File: config.mk
export PLATFORM = asap7
export DESIGN_NAME = br_pe_traffic_agent_flat
export DESIGN_NICKNAME = d
export VERILOG_FILES = /design/src/rtl/br_pe_traffic_agent_if.sv /design/src/rtl/br_pe_traffic_agent.sv /design/src/flat_wrapper.sv
export SDC_FILE = /design/constraint.sdc
export NUM_CORES = 1
export LEC_CHECK = 0
export BUFFER_PORTS_ARGS = -buffer_cell BUFx4_ASAP7_75t_R
export CORE_UTILIZATION = 60
export CORNER = TC
export DETAILED_ROUTE_END_ITERATION = 10
export PLACE_DENSITY = 0.83
export SYNTH_ARGS = -nofsm -noshare
export SYNTH_HDL_FRONTEND = slang
export SYNTH_SLANG_ARGS = --single-unit
File: constraint.sdc
# times in ps, capacitances in fF
create_clock -name clk_i -period 930 [get_ports clk_i]
set_input_delay 186 -clock clk_i [delete_from_list [all_inputs] [get_ports clk_i]]
set_output_delay 186 -clock clk_i [all_outputs]
set_load 5 [all_outputs]
File: src/rtl/br_pe_traffic_agent_if.sv
// BrLite PE traffic agent: shared types and the command/NoC bus.
// slave = agent side, master = PE/NoC side.
package br_pkg;
  typedef enum logic [1:0] {
    BR_SVC_ALL = 2'd0,
    BR_SVC_TGT = 2'd1,
    BR_SVC_CLR = 2'd2,
    BR_SVC_MON = 2'd3
  } br_svc_t;

  typedef logic [7:0]  br_tgt_t;
  typedef logic [31:0] br_pl_t;

  typedef struct packed {
    logic [7:0] seq_source;
    br_tgt_t    seq_target;
    br_pl_t     payload;
    br_svc_t    service;
    logic [4:0] id;
  } br_data_t;
endpackage

// Ports: cmd_* injection queue handshake,
// noc_*_o/noc_*_i injection and delivery handshakes.
interface br_pe_traffic_agent_if;
  import br_pkg::*;

  logic        cmd_valid_i;
  logic        cmd_ready_o;
  logic [63:0] cmd_time_i;
  br_tgt_t     cmd_target_i;
  br_pl_t      cmd_payload_i;
  br_svc_t     cmd_service_i;

  br_data_t    noc_flit_o;
  logic        noc_req_o;
  logic        noc_ack_i;
  logic        noc_busy_i;

  br_data_t    noc_flit_i;
  logic        noc_req_i;
  logic        noc_ack_o;

  modport slave (
    input  cmd_valid_i, cmd_time_i,
    input  cmd_target_i, cmd_payload_i,
    input  cmd_service_i,
    output cmd_ready_o,
    output noc_flit_o, noc_req_o,
    input  noc_ack_i, noc_busy_i,
    input  noc_flit_i, noc_req_i,
    output noc_ack_o
  );

  modport master (
    output cmd_valid_i, cmd_time_i,
    output cmd_target_i, cmd_payload_i,
    output cmd_service_i,
    input  cmd_ready_o,
    input  noc_flit_o, noc_req_o,
    output noc_ack_i, noc_busy_i,
    output noc_flit_i, noc_req_i,
    input  noc_ack_o
  );
endinterface

File: src/rtl/br_pe_traffic_agent.sv
// BrLite per-PE traffic agent: timed injection queue, id gen,
// delayed delivery ack, saturating service counters.
// Ports: clk_i, rst_ni (sync, low), tick_cnt_i, bus (slave),
// rx_valid_o/rx_flit_o last delivery, rx_*_cnt_o, tx_cnt_o, idle_o.
module br_pe_traffic_agent
  import br_pkg::*;
#(
  parameter int PE_ID      = 0,
  parameter int FIFO_DEPTH = 4,
  parameter int RX_ACK_DLY = 2,
  parameter int CNT_W      = 16
) (
  input  logic             clk_i,
  input  logic             rst_ni,
  input  logic [63:0]      tick_cnt_i,
  br_pe_traffic_agent_if.slave bus,
  output logic             rx_valid_o,
  output br_data_t         rx_flit_o,
  output logic [CNT_W-1:0] rx_all_cnt_o,
  output logic [CNT_W-1:0] rx_tgt_cnt_o,
  output logic [CNT_W-1:0] tx_cnt_o,
  output logic             idle_o
);

  localparam int AW = $clog2(FIFO_DEPTH);
  localparam logic [AW:0] FULL = (AW+1)'(FIFO_DEPTH);

  typedef struct packed {
    logic [63:0] t;
    br_tgt_t     tgt;
    br_pl_t      pl;
    br_svc_t     svc;
  } cmd_t;

  typedef enum logic [1:0] {
    TX_IDLE, TX_ARM, TX_REQ, TX_REL
  } tx_st_t;

  typedef enum logic [1:0] {
    RX_IDLE, RX_DLY, RX_ACK
  } rx_st_t;

  cmd_t          mem [FIFO_DEPTH];
  logic [AW-1:0] wptr, rptr;
  logic [AW:0]   count, count_nxt;
  logic          ready_q;
  cmd_t          head;
  logic          push, pop;

  tx_st_t        tx_st, tx_nxt;
  logic          fire, tx_done;
  logic          req_q;
  br_data_t      flit_q;
  logic [4:0]    id_q;

  rx_st_t        rx_st, rx_nxt;
  logic          cap, ack_set, ack_clr;
  logic [3:0]    dly_cnt;
  logic          ack_q;

  function automatic logic [CNT_W-1:0] sat_inc(
    input logic [CNT_W-1:0] v
  );
    return (&v) ? v : v + 1'b1;
  endfunction

  assign head = mem[rptr];
  assign push = bus.cmd_valid_i && ready_q;
  assign pop  = fire;

  assign bus.cmd_ready_o = ready_q;
  assign bus.noc_req_o   = req_q;
  assign bus.noc_flit_o  = flit_q;
  assign bus.noc_ack_o   = ack_q;

  assign idle_o = (count == '0) &&
                  (tx_st == TX_IDLE) &&
                  (rx_st == RX_IDLE);

  always_comb begin
    count_nxt = count;
    if (push && !pop)
      count_nxt = count + 1'b1;
    else if (!push && pop)
      count_nxt = count - 1'b1;
  end

  always_ff @(posedge clk_i) begin
    if (push) begin
      mem[wptr].t   <= bus.cmd_time_i;
      mem[wptr].tgt <= bus.cmd_target_i;
      mem[wptr].pl  <= bus.cmd_payload_i;
      mem[wptr].svc <= bus.cmd_service_i;
    end
  end

  always_ff @(posedge clk_i) begin
    if (!rst_ni) begin
      wptr    <= '0;
      rptr    <= '0;
      count   <= '0;
      ready_q <= 1'b1;
    end else begin
      if (push) wptr <= wptr + 1'b1;
      if (pop)  rptr <= rptr + 1'b1;
      count   <= count_nxt;
      ready_q <= (count_nxt != FULL);
    end
  end

  always_comb begin
    tx_nxt  = tx_st;
    fire    = 1'b0;
    tx_done = 1'b0;
    unique case (tx_st)
      TX_IDLE:
        if (count != '0) tx_nxt = TX_ARM;
      TX_ARM:
        if (tick_cnt_i >= head.t &&
            !bus.noc_busy_i) begin
          fire   = 1'b1;
          tx_nxt = TX_REQ;
        end
      TX_REQ:
        if (bus.noc_ack_i) begin
          tx_done = 1'b1;
          tx_nxt  = TX_REL;
        end
      TX_REL:
        if (!bus.noc_ack_i) tx_nxt = TX_IDLE;
      default: tx_nxt = TX_IDLE;
    endcase
  end

  always_ff @(posedge clk_i) begin
    if (!rst_ni) begin
      tx_st    <= TX_IDLE;
      req_q    <= 1'b0;
      flit_q   <= '0;
      id_q     <= '0;
      tx_cnt_o <= '0;
    end else begin
      tx_st <= tx_nxt;
      if (fire) begin
        flit_q.seq_source <= 8'(PE_ID);
        flit_q.seq_target <= head.tgt;
        flit_q.payload    <= head.pl;
        flit_q.service    <= head.svc;
        flit_q.id         <= id_q;
        req_q             <= 1'b1;
        id_q              <= id_q + 5'd1;
      end
      if (tx_done) begin
        req_q    <= 1'b0;
        tx_cnt_o <= sat_inc(tx_cnt_o);
      end
    end
  end

  // dly_cnt counts DLY cycles already spent; ack is raised
  // once RX_ACK_DLY of them have elapsed (at least one).
  always_comb begin
    rx_nxt  = rx_st;
    cap     = 1'b0;
    ack_set = 1'b0;
    ack_clr = 1'b0;
    unique case (rx_st)
      RX_IDLE:
        if (bus.noc_req_i) begin
          cap    = 1'b1;
          rx_nxt = RX_DLY;
        end
      RX_DLY:
        if ({1'b0, dly_cnt} + 5'd1 >=
            5'(RX_ACK_DLY)) begin
          ack_set = 1'b1;
          rx_nxt  = RX_ACK;
        end
      RX_ACK:
        if (!bus.noc_req_i) begin
          ack_clr = 1'b1;
          rx_nxt  = RX_IDLE;
        end
      default: rx_nxt = RX_IDLE;
    endcase
  end

  always_ff @(posedge clk_i) begin
    if (!rst_ni) begin
      rx_st        <= RX_IDLE;
      dly_cnt      <= '0;
      ack_q        <= 1'b0;
      rx_valid_o   <= 1'b0;
      rx_flit_o    <= '0;
      rx_all_cnt_o <= '0;
      rx_tgt_cnt_o <= '0;
    end else begin
      rx_st      <= rx_nxt;
      rx_valid_o <= cap;
      if (cap) begin
        dly_cnt   <= '0;
        rx_flit_o <= bus.noc_flit_i;
        if (bus.noc_flit_i.service == BR_SVC_ALL)
          rx_all_cnt_o <= sat_inc(rx_all_cnt_o);
        else
          rx_tgt_cnt_o <= sat_inc(rx_tgt_cnt_o);
      end else if (rx_st == RX_DLY && !ack_set) begin
        dly_cnt <= dly_cnt + 4'd1;
      end
      if (ack_set) ack_q <= 1'b1;
      if (ack_clr) ack_q <= 1'b0;
    end
  end

endmodule

File: src/flat_wrapper.sv
// flat-port wrapper written by rule: the top's interface ports become plain ports
module br_pe_traffic_agent_flat import br_pkg::*;
#(
  parameter int PE_ID      = 0,
  parameter int FIFO_DEPTH = 4,
  parameter int RX_ACK_DLY = 2,
  parameter int CNT_W      = 16
)
  (clk_i, rst_ni, tick_cnt_i, rx_valid_o, rx_flit_o, rx_all_cnt_o, rx_tgt_cnt_o, tx_cnt_o, idle_o, bus_cmd_valid_i, bus_cmd_time_i, bus_cmd_target_i, bus_cmd_payload_i, bus_cmd_service_i, bus_cmd_ready_o, bus_noc_flit_o, bus_noc_req_o, bus_noc_ack_i, bus_noc_busy_i, bus_noc_flit_i, bus_noc_req_i, bus_noc_ack_o);
  br_pe_traffic_agent_if bus_i ();
  input  logic clk_i;
  input  logic rst_ni;
  input  logic [63:0] tick_cnt_i;
  output logic rx_valid_o;
  output br_data_t rx_flit_o;
  output logic [CNT_W-1:0] rx_all_cnt_o;
  output logic [CNT_W-1:0] rx_tgt_cnt_o;
  output logic [CNT_W-1:0] tx_cnt_o;
  output logic idle_o;
  input wire logic [$bits(bus_i.cmd_valid_i)-1:0] bus_cmd_valid_i;
  input wire logic [$bits(bus_i.cmd_time_i)-1:0] bus_cmd_time_i;
  input wire logic [$bits(bus_i.cmd_target_i)-1:0] bus_cmd_target_i;
  input wire logic [$bits(bus_i.cmd_payload_i)-1:0] bus_cmd_payload_i;
  input wire logic [$bits(bus_i.cmd_service_i)-1:0] bus_cmd_service_i;
  output wire logic [$bits(bus_i.cmd_ready_o)-1:0] bus_cmd_ready_o;
  output wire logic [$bits(bus_i.noc_flit_o)-1:0] bus_noc_flit_o;
  output wire logic [$bits(bus_i.noc_req_o)-1:0] bus_noc_req_o;
  input wire logic [$bits(bus_i.noc_ack_i)-1:0] bus_noc_ack_i;
  input wire logic [$bits(bus_i.noc_busy_i)-1:0] bus_noc_busy_i;
  input wire logic [$bits(bus_i.noc_flit_i)-1:0] bus_noc_flit_i;
  input wire logic [$bits(bus_i.noc_req_i)-1:0] bus_noc_req_i;
  output wire logic [$bits(bus_i.noc_ack_o)-1:0] bus_noc_ack_o;
  assign bus_i.cmd_valid_i = bus_cmd_valid_i;
  assign bus_i.cmd_time_i = bus_cmd_time_i;
  assign bus_i.cmd_target_i = bus_cmd_target_i;
  assign bus_i.cmd_payload_i = bus_cmd_payload_i;
  assign bus_i.cmd_service_i = bus_cmd_service_i;
  assign bus_cmd_ready_o = bus_i.cmd_ready_o;
  assign bus_noc_flit_o = bus_i.noc_flit_o;
  assign bus_noc_req_o = bus_i.noc_req_o;
  assign bus_i.noc_ack_i = bus_noc_ack_i;
  assign bus_i.noc_busy_i = bus_noc_busy_i;
  assign bus_i.noc_flit_i = bus_noc_flit_i;
  assign bus_i.noc_req_i = bus_noc_req_i;
  assign bus_noc_ack_o = bus_i.noc_ack_o;
  br_pe_traffic_agent #(.PE_ID(PE_ID), .FIFO_DEPTH(FIFO_DEPTH), .RX_ACK_DLY(RX_ACK_DLY), .CNT_W(CNT_W)) u_core (.clk_i(clk_i), .rst_ni(rst_ni), .tick_cnt_i(tick_cnt_i), .bus(bus_i), .rx_valid_o(rx_valid_o), .rx_flit_o(rx_flit_o), .rx_all_cnt_o(rx_all_cnt_o), .rx_tgt_cnt_o(rx_tgt_cnt_o), .tx_cnt_o(tx_cnt_o), .idle_o(idle_o));
endmodule
==> reports/qor.csv, run 1 <==
metric;value;unit
holdWs;54.73;ps
yosys.area_share.simple;23.13;%
min_period_over_period;84.47;%
synthTopCellsByCount;DFFHQNx1 (600), AO21x1 (512), NOR2x1 (455);
yosysMostFrequentCell;DFFHQNx1;
nets;3705;
stdcell_area;459.0;um^2
reg2reg_slack;144;ps
dieArea;793.9;um^2
finalHoldViolations;0;
cp-end-kind;register;
finalMaxSlewViolations;0;
rsz0062_at_grt;no;
place_congestion;0.5865;
die-height;28.18;um
avgSynthCellArea;0.1266;um^2
drv_cap;0;
regToRegEndpoint;u_core.bus.noc_flit_o[25]$_SDFFE_PN0P_;
fill_cells;3313;
synth.top_cell.area_share;42.56;%
drt-wirelength-per-cell;2.260;um
cp.arrival;859;ps
p_leak;403.7;nW
ys.flop_type;DFFHQNx1;
grt.overflow.total;0;
drt-pass1-iter-count;4;
yosys_warnings;1;
vias;28420;
layout-drive-gt1-share;29.34;%
rows;96;
postCtsSetupBuffers;0;
drc_errors;0;
ys_seq_area_share;42.56;%
setup_viol_count_final;0;
drtAntennaViolNets;0;
grt_pass1_wl;13290;um
rr_worst_depth;12;
place_area;443.2;um^2
ctsResizeCount;0;
initial_core_util;60.69;%
grt_max_degree;122;
clk_latency;96;ps
yosysTopAreaCell;DFFHQNx1;
ioPinCount;394;
cts_made_buffers;34;
cp-endpoint;u_core.bus.noc_flit_o[25]$_SDFFE_PN0P_;
synth_cell_type_count;46;
syn_inst;3247;
fin_setup_tns;0;ps
total_power;0.002644;W
worst_pin_slew;293.2;ps
ctsHoldBuffers;0;
area_delta_synth_final;11.64;%
status;finished, final reports clean;
vias_per_cell;7.597;
ys_ff_latch;600;
instances_no_fill;3741;
slew_headroom;8.372;%
diodes;0;
powerDensity;5762;nW/um^2
async_flop_share;0;%
fin_skew;12.14;ps
synthAdderAreaFrac;0.4788;%
cts_sinks;600;
synth_comb_area_leader;compound AO/OA/AOI/OAI gates;
grtUsageTotal;12.52;%
grt_pass1_vias;26740;
critical_path_class;register to register;
fin_crit;785.6;ps
start_kind;register;
root_buffer;BUFx8;
clockBufferDepth;3;
placement.io_buffers;385;
cp_max_fo;121;
synthXorXnorAreaFrac;1.404;%
core_region_area;677.4;um^2
timing.critical_path.required;1004;ps
max_clock_freq;1273;MHz
synth_compound_area_share;24.58;%
dp_hpwl;5702;um
htree_levels;2;
wl;8455;um
hold_class;register to register;
ys_top_cells_by_area;DFFHQNx1 (43%), AO21x1 (11%), NOR2x1 (9.7%);
cts_tree;done;
die_x;28.18;um
ir_worst_vdd;2.636;mV
synth_area;411.1;um^2
drt_iter0_markers;705;
dpl.cell_count;3679;
path_clk_slew;18;ps
[cell families (layout without fill, tap and decap cells)]
group	Yosys count	after routing
simple gates	1068	1068
other cells	1	8
fa+ha+maj	15	15
buf+inv	566	812
compound gates	961	961
xor+xnor	36	36
flops	600	600
[critical path: stages (launching register included)]
cell and delay, ps:
DFFHQNx3 122, BUFx10 59, AND2x2 62, AO211x2 31
AO21x1 24, AO221x1 37, OR3x1 32, OR4x1 37
OR4x1 41, AO21x2 37, AND2x4 59, NAND2x1 42
OA211x2 34
[cell type report]
class | instances | area [um^2] | share of cell area [%]
flip-flops and latches | 600 | 175.0 | 38.13
clock buffers | 56 | 14.97 | 3.262
inverters | 347 | 15.25 | 3.323
clock inverters | 6 | 0.7727 | 0.1684
tie cells | 8 | 0.3499 | 0.07624
multi-input cells | 2080 | 203.9 | 44.43
repair buffers | 403 | 41.68 | 9.082
well taps | 241 | 7.028 | 1.531
[layout by cell type, fill, tap and decap left out, types with 11 or more instances in the layout]
master / count
AND2x2: 77
AND3x1: 57
AO211x2: 13
AO21x1: 512
AOI21x1: 25
AOI22x1: 11
BUFx16f: 32
BUFx4: 385
BUFx6f: 12
DFFHQNx1: 598
INVx1: 345
MAJx2: 15
NAND2x1: 221
NOR2x1: 455
OA211x2: 234
OA21x2: 29
OAI21x1: 86
OR2x2: 136
OR3x1: 68
OR4x1: 17
XNOR2x2: 30
[sequential cells by signal (all words and copies together) (netlist names), named ones only]
| name | flops |
|---|---|
| u_core.bus.cmd_ready_o | 1 |
| u_core.bus.noc_ack_o | 1 |
| u_core.bus.noc_flit_o | 47 |
| u_core.bus.noc_req_o | 1 |
| u_core.count | 3 |
| u_core.dly_cnt | 4 |
| u_core.id_q | 5 |
| u_core.mem | 424 |
| u_core.rptr | 2 |
| u_core.rx_all_cnt_o | 16 |
| u_core.rx_flit_o | 55 |
| u_core.rx_st | 2 |
| u_core.rx_tgt_cnt_o | 16 |
| u_core.rx_valid_o | 1 |
| u_core.tx_cnt_o | 16 |
| u_core.tx_st | 2 |
| u_core.wptr | 2 |
[how the worst min path moves through the flow]
stage,from,to,slack (ps),cells past startpoint
floorplan,u_core.dly_cnt[1]$_SDFFE_PP0P_,u_core.dly_cnt[1]$_SDFFE_PP0P_,52,1
global placement,u_core.dly_cnt[1]$_SDFFE_PP0P_,u_core.dly_cnt[1]$_SDFFE_PP0P_,54,1
detailed placement,u_core.dly_cnt[2]$_SDFFE_PP0P_,u_core.dly_cnt[2]$_SDFFE_PP0P_,54,1
CTS,u_core.dly_cnt[2]$_SDFFE_PP0P_,u_core.dly_cnt[2]$_SDFFE_PP0P_,54,1
global route,u_core.dly_cnt[1]$_SDFFE_PP0P_,u_core.dly_cnt[1]$_SDFFE_PP0P_,55,1
finish,u_core.dly_cnt[1]$_SDFFE_PP0P_,u_core.dly_cnt[1]$_SDFFE_PP0P_,55,1
[layer usage]
metal	wire length, um	global-route usage [%]	share of wire (%)	up-vias
M3	4035	25.47	48	1729
M6	0	0	0	0
M7	0	0	0	-
M2	3108	29.05	37	15170
M4	936	3.185	11	327
M5	375	3.414	4.4	0
M1	-	-	-	11190
[power breakdown]
| group | switching [W] | total, W | internal, W |
|---|---|---|---|
| Combinational | 0.000338 | 0.000765 | 0.000426 |
| Clock | 0.000269 | 0.000611 | 0.000341 |
| Sequential | 0.000154 | 0.00127 | 0.00111 |
[metrics by stage]
stage / util, % / setup WS (ps)
after floorplan: - / 376.7
after global placement: 65.43 / 213.1
after CTS: 67.75 / 198.9
final: 67.75 / 144.4
after detailed placement: 65.43 / 201.5
after global routing: 67.75 / 142.1
Note: power is estimated with default switching activity, not from simulation.
==> inputs of run 2 (changes only) <==
--- a/config.mk
+++ b/config.mk
@@ -5,6 +5,7 @@
 export SDC_FILE = /design/constraint.sdc
 export NUM_CORES = 1
 export LEC_CHECK = 0
+export ABC_AREA = 1
 export BUFFER_PORTS_ARGS = -buffer_cell BUFx4_ASAP7_75t_R
 export CORE_UTILIZATION = 60
 export CORNER = TC
==> constraint.sdc (replaced) <==
# times in ps, capacitances in fF
create_clock -name clk_i -period 820 [get_ports clk_i]
set_input_delay 164 -clock clk_i [delete_from_list [all_inputs] [get_ports clk_i]]
set_output_delay 164 -clock clk_i [all_outputs]
set_load 5 [all_outputs]
==> run 2 against run 1 <==
Against the previous run:
- the run now ends with max-slew violations unresolved
- area after synthesis rose by 16%
- cell count is 19% higher
- global-route usage shrank 0.69 points
- count of clock-buffer cells in the layout shrank 3
- register-to-register slack got worse by 16 ps
- sequential share of layout area is 4.4 points lower
- power rose by 27%
- maximum frequency increased by 14%
- critical endpoint is now u_core.bus.noc_flit_o[9]$_SDFFE_PN0P_
- largest cell class unchanged
- highest routed layer unchanged
==> reports/qor.csv, run 2 <==
metric;value;unit
finalMaxSlewViolations;56;
status;complete, but fails checks;
clk_latency;94;ps
cts_tree;done;
syn_inst;3947;
drc_errors;0;
grt_pass1_wl;14320;um
fin_setup_tns;0;ps
avgSynthCellArea;0.1204;um^2
setup_viol_count_final;0;
area_delta_synth_final;9.237;%
rsz0062_at_grt;no;
synth_cell_type_count;37;
vias;31720;
reg2reg_slack;128;ps
cp-end-kind;register;
cp-endpoint;u_core.bus.noc_flit_o[9]$_SDFFE_PN0P_;
nets;4398;
htree_levels;2;
root_buffer;BUFx8;
grtUsagem2;29.30;%
cts_sinks;600;
regToRegEndpoint;u_core.bus.noc_flit_o[9]$_SDFFE_PN0P_;
grt.busiest_layer;M2;
grt_pass1_vias;29240;
powerDensity;6484;nW/um^2
fin_crit;692.1;ps
grt.overflow.total;0;
top_register;u_core.mem;
vias_per_cell;7.127;
holdWs;53.03;ps
start_kind;register;
layout_common_cells;NOR2x1 (706), AO21x1 (630), DFFHQNx1 (598), INVx1 (483), BUFx4 (385);
grt_max_degree;135;
wl;9022;um
ctsHoldBuffers;0;
fill_cells;4136;
failed_checks;max-slew violations;
ctsResizeCount;0;
finalHoldViolations;0;
ioPinCount;394;
drv_cap;0;
stdcell_area;519.0;um^2
fin_skew;9.754;ps
cp_max_fo;62;
yosys_warnings;1;
rows;103;
drt-pass1-iter-count;6;
placement.io_buffers;385;
worst_pin_slew;366.1;ps
dp_hpwl;6240;um
cp.arrival;768;ps
cts_made_buffers;34;
clockBufferDepth;3;
postCtsSetupBuffers;0;
die_x;30.14;um
die-height;30.14;um
initial_core_util;60.84;%
place_area;504.0;um^2
p_leak;444.3;nW
core_region_area;780.9;um^2
grtUsageTotal;11.83;%
synth.top_cell.area_share;36.82;%
final_common_cell;NOR2x1;
synthTopCellsByCount;NOR2x1 (706), AO21x1 (630), DFFHQNx1 (600);
ys.flop_type;DFFHQNx1;
ys_top_cells_by_area;DFFHQNx1 (37%), NOR2x1 (13%), AO21x1 (12%);
synth_area;475.1;um^2
yosysMostFrequentCell;NOR2x1;
max_clock_freq;1445;MHz
yosysTopAreaCell;DFFHQNx1;
largest_reg_flops;424;
layout-drive-gt1-share;18.18;%
async_flop_share;0;%
drt-wirelength-per-cell;2.027;um
place_congestion;0.5616;
hold_class;register to register;
min_period_over_period;84.40;%
rr_worst_depth;16;
grtUsagem3;23.57;%
ys_ff_latch;600;
slew_headroom;-14.41;%
critical_path_class;register to register;
drt_iter0_markers;609;
ir_worst_vdd;3.523;mV
path_clk_slew;17;ps
diodes;0;
dieArea;908.4;um^2
ys_seq_area_share;36.82;%
timing.critical_path.required;895;ps
drtAntennaViolNets;0;
grt_util_m4;2.616;%
run 2: metal layers:
layer  up-vias  wire length (um)
M7           -                 0
M4         219               952
M6           0                 0
M3        1536              4194
M1       13080                 -
M5           0               274
M2       16880              3600
run 2: logic make-up after synthesis:
kind of cell	Yosys count	share of synthesized area [%]
other cells	1	0.009206
compound gates	1310	28.44
buf+inv	730	9.215
fa+ha+maj	3	0.08286
xor+xnor	30	1.013
simple gates	1273	24.42
flops	600	36.82
run 2: report_power, final:
part | switching (W) | internal [W] | leakage [nW]
clock network | 0.000309 | 0.000370 | 23.0
logic | 0.000646 | 0.000559 | 285
registers | 0.000192 | 0.00129 | 136
total | 0.00115 | 0.00222 | 444
run 2: final cells by class:
cell class / count / area, um^2 / share of cell area, %
flip-flops and latches: 600 / 175.0 / 33.72
inverters: 491 / 21.72 / 4.186
repair buffers: 416 / 43.05 / 8.296
tie cells: 8 / 0.3499 / 0.06742
multi-input cells: 2616 / 256.3 / 49.39
well taps: 258 / 7.523 / 1.450
clock buffers: 53 / 14.24 / 2.745
clock inverters: 8 / 0.7582 / 0.1461
run 2: critical path, stage by stage (launching register included):
cell      delay [ps]
DFFHQNx3          96
BUFx3             74
NAND2x1           54
INVx1             17
NOR2x1            23
OAI21x1           15
NAND2x1           19
NOR2x1            16
NAND2x1           20
NOR2x1            24
NAND2x2           26
INVx2             11
AOI21x1           20
OAI21x1           31
NAND3x2           83
BUFx3             60
OA21x2            32
run 2: worst min-delay path by stage:
stage,start,end,slack [ps],depth (start not counted)
2_1_floorplan,u_core.rx_all_cnt_o[7]$_SDFFE_PN0P_,u_core.rx_all_cnt_o[7]$_SDFFE_PN0P_,51,1
3_3_place_gp,u_core.rx_tgt_cnt_o[6]$_SDFFE_PN0P_,u_core.rx_tgt_cnt_o[6]$_SDFFE_PN0P_,53,1
3_5_place_dp,u_core.rx_tgt_cnt_o[6]$_SDFFE_PN0P_,u_core.rx_tgt_cnt_o[6]$_SDFFE_PN0P_,53,1
4_1_cts,u_core.rx_tgt_cnt_o[6]$_SDFFE_PN0P_,u_core.rx_tgt_cnt_o[6]$_SDFFE_PN0P_,53,1
5_1_grt,u_core.rx_all_cnt_o[7]$_SDFFE_PN0P_,u_core.rx_all_cnt_o[7]$_SDFFE_PN0P_,55,1
6_report,u_core.rx_tgt_cnt_o[6]$_SDFFE_PN0P_,u_core.rx_tgt_cnt_o[6]$_SDFFE_PN0P_,53,1
run 2: stage by stage:
stage	utilization, %	setup slack (ps)	power [W]	std cells
after global placement	64.54	145.2	0.002700	4389
final	66.46	127.9	0.003365	4450
after CTS	66.46	138.0	0.003376	4450
after detailed placement	64.54	140.7	0.002713	4389
after floorplan	-	336.3	0.002575	3954
after global routing	66.46	98.61	0.003473	4450
==> inputs of run 3 (changes only) <==
==> constraint.sdc (replaced) <==
# times in ps, capacitances in fF
create_clock -name clk_i -period 720 [get_ports clk_i]
set_input_delay 144 -clock clk_i [delete_from_list [all_inputs] [get_ports clk_i]]
set_output_delay 144 -clock clk_i [all_outputs]
set_load 5 [all_outputs]
==> run 3 against run 2 <==
Against the previous run:
- the flow now finishes without violations
- setup slack got worse by 89 ps
- core utilization barely moved
- sequential share of layout area hardly changed
- first-iteration DRC count down 9.9%
- critical endpoint is now u_core.bus.noc_flit_o[37]$_SDFFE_PN0P_
- largest cell class unchanged
==> reports/qor.csv, run 3 (synthesis gave the netlist of run 2 again) <==
metric;value;unit
wl_m2;3594;um
wl_m3;4251;um
dp_slack;80.48;ps
top_register;u_core.mem;
pwr-share-comb;36.3;%
dp_hpwl;6275;um
drt-pass1-iter-count;5;
dieArea;908.4;um^2
core_region_area;780.9;um^2
ioPinCount;394;
finalMaxSlewViolations;0;
clockPowerShare;19.2;%
drc_errors;0;
place_area;504.6;um^2
stdcell_area;518.8;um^2
grt_max_degree;136;
finalHoldViolations;0;
final_common_cell;NOR2x1;
worst_pin_slew;307.3;ps
cts_made_buffers;34;
powerDensity;7309;nW/um^2
layout_common_cells;NOR2x1 (706), AO21x1 (630), DFFHQNx1 (598), INVx1 (483), BUFx4 (385);
status;finished, final reports clean;
grt_pass1_vias;29130;
cp_max_fo;114;
cts_sinks;600;
grt_pass1_wl;14420;um
start_kind;register;
drtAntennaViolNets;0;
die-height;30.14;um
drt-wirelength-per-cell;2.051;um
max_clock_freq;1468;MHz
dr_wl_m4;978;um
total_power;0.003791;W
critical_path_class;register to register;
slew_headroom;3.968;%
htree_levels;2;
fin_ws;38.69;ps
path_clk_slew;22;ps
area_delta_synth_final;9.188;%
drt_iter0_markers;549;
setup_viol_count_final;0;
largest_reg_flops;424;
clk_latency;97;ps
ctsHoldBuffers;0;
p_seq_share;44.5;%
postCtsSetupBuffers;0;
vias_per_cell;7.168;
fin_crit;681.3;ps
reg2reg_slack;39;ps
hold_class;register to register;
min_period_over_period;94.63;%
cp-end-kind;register;
rows;103;
initial_core_util;60.84;%
grt.overflow.total;0;
rsz0062_at_grt;no;
nets;4402;
swShare;34.47;%
layout-drive-gt1-share;18.22;%
place_congestion;0.5561;
wl;9130;um
p_leak;444.2;nW
intPower;0.002484;W
timing.critical_path.required;797;ps
ir_worst_vdd;3.788;mV
die_x;30.14;um
cts_tree;done;
switchingPower;0.001307;W
grtUsageTotal;11.96;%
placement.io_buffers;385;
fin_skew;11.21;ps
fin_util;66.43;%
root_buffer;BUFx8;
fin_setup_tns;0;ps
ctsResizeCount;0;
diodes;0;
vias;31910;
cp.arrival;758;ps
clockBufferDepth;3;
drv_cap;0;
run 3: power by group through the flow:
stage | Clock, W | Sequential (W) | Combinational (W)
after floorplan | 0 | 0.00170 | 0.00123
after global placement | 0 | 0.00172 | 0.00136
after detailed placement | 0 | 0.00172 | 0.00137
after CTS | 0.000736 | 0.00169 | 0.00138
after global routing | 0.000764 | 0.00170 | 0.00145
final | 0.000728 | 0.00169 | 0.00138
run 3: stage by stage:
step	hold slack, ps	cells
after floorplan	51.38	3954
after detailed placement	53.17	4393
after CTS	53.17	4452
after global routing	55.50	4452
final	52.57	4452
after global placement	53.13	4393
run 3: area by class of cell:
type                    instances  area, um^2
fillers                      4169       262.1
multi-input cells            2616       256.3
flip-flops and latches        600       175.0
repair buffers                420       43.70
inverters                     491       21.72
clock buffers                  50       12.79
well taps                     258       7.523
clock inverters                 9       1.341
tie cells                       8      0.3499
run 3: final timing paths:
check                                            from                                endpoint  cells past startpoint
setup reg to reg                             register  u_core.bus.noc_flit_o[37]$_SDFFE_PN0P_                     15
hold / removal    u_core.rx_tgt_cnt_o[6]$_SDFFE_PN0P_     u_core.rx_tgt_cnt_o[6]$_SDFFE_PN0P_                      1
setup / recovery                             register  u_core.bus.noc_flit_o[37]$_SDFFE_PN0P_                     15
hold reg to reg   u_core.rx_tgt_cnt_o[6]$_SDFFE_PN0P_     u_core.rx_tgt_cnt_o[6]$_SDFFE_PN0P_                      1
run 3: worst max-delay path, cell delays in order, from the launching register on:
cell and delay, ps:
DFFHQNx3 85, BUFx10 50, AOI21x1 58, NOR2x1 37, XOR2x2 36, NAND2x1 18
NOR2x2 16, NAND2x2 17, INVx2 14, NAND2x2 17, INVx1 14, AOI21x1 14
OAI21x1 25, NAND3x2 66, BUFx3 65, OA21x2 38
run 3: per-layer routing:
metal  GRT usage [%]  part of all wire [%]
M6                 0                     0
M7                 0                     0
M5             2.513                   3.3
M3             23.86                    47
M4             2.901                    11
M2             29.13                    39
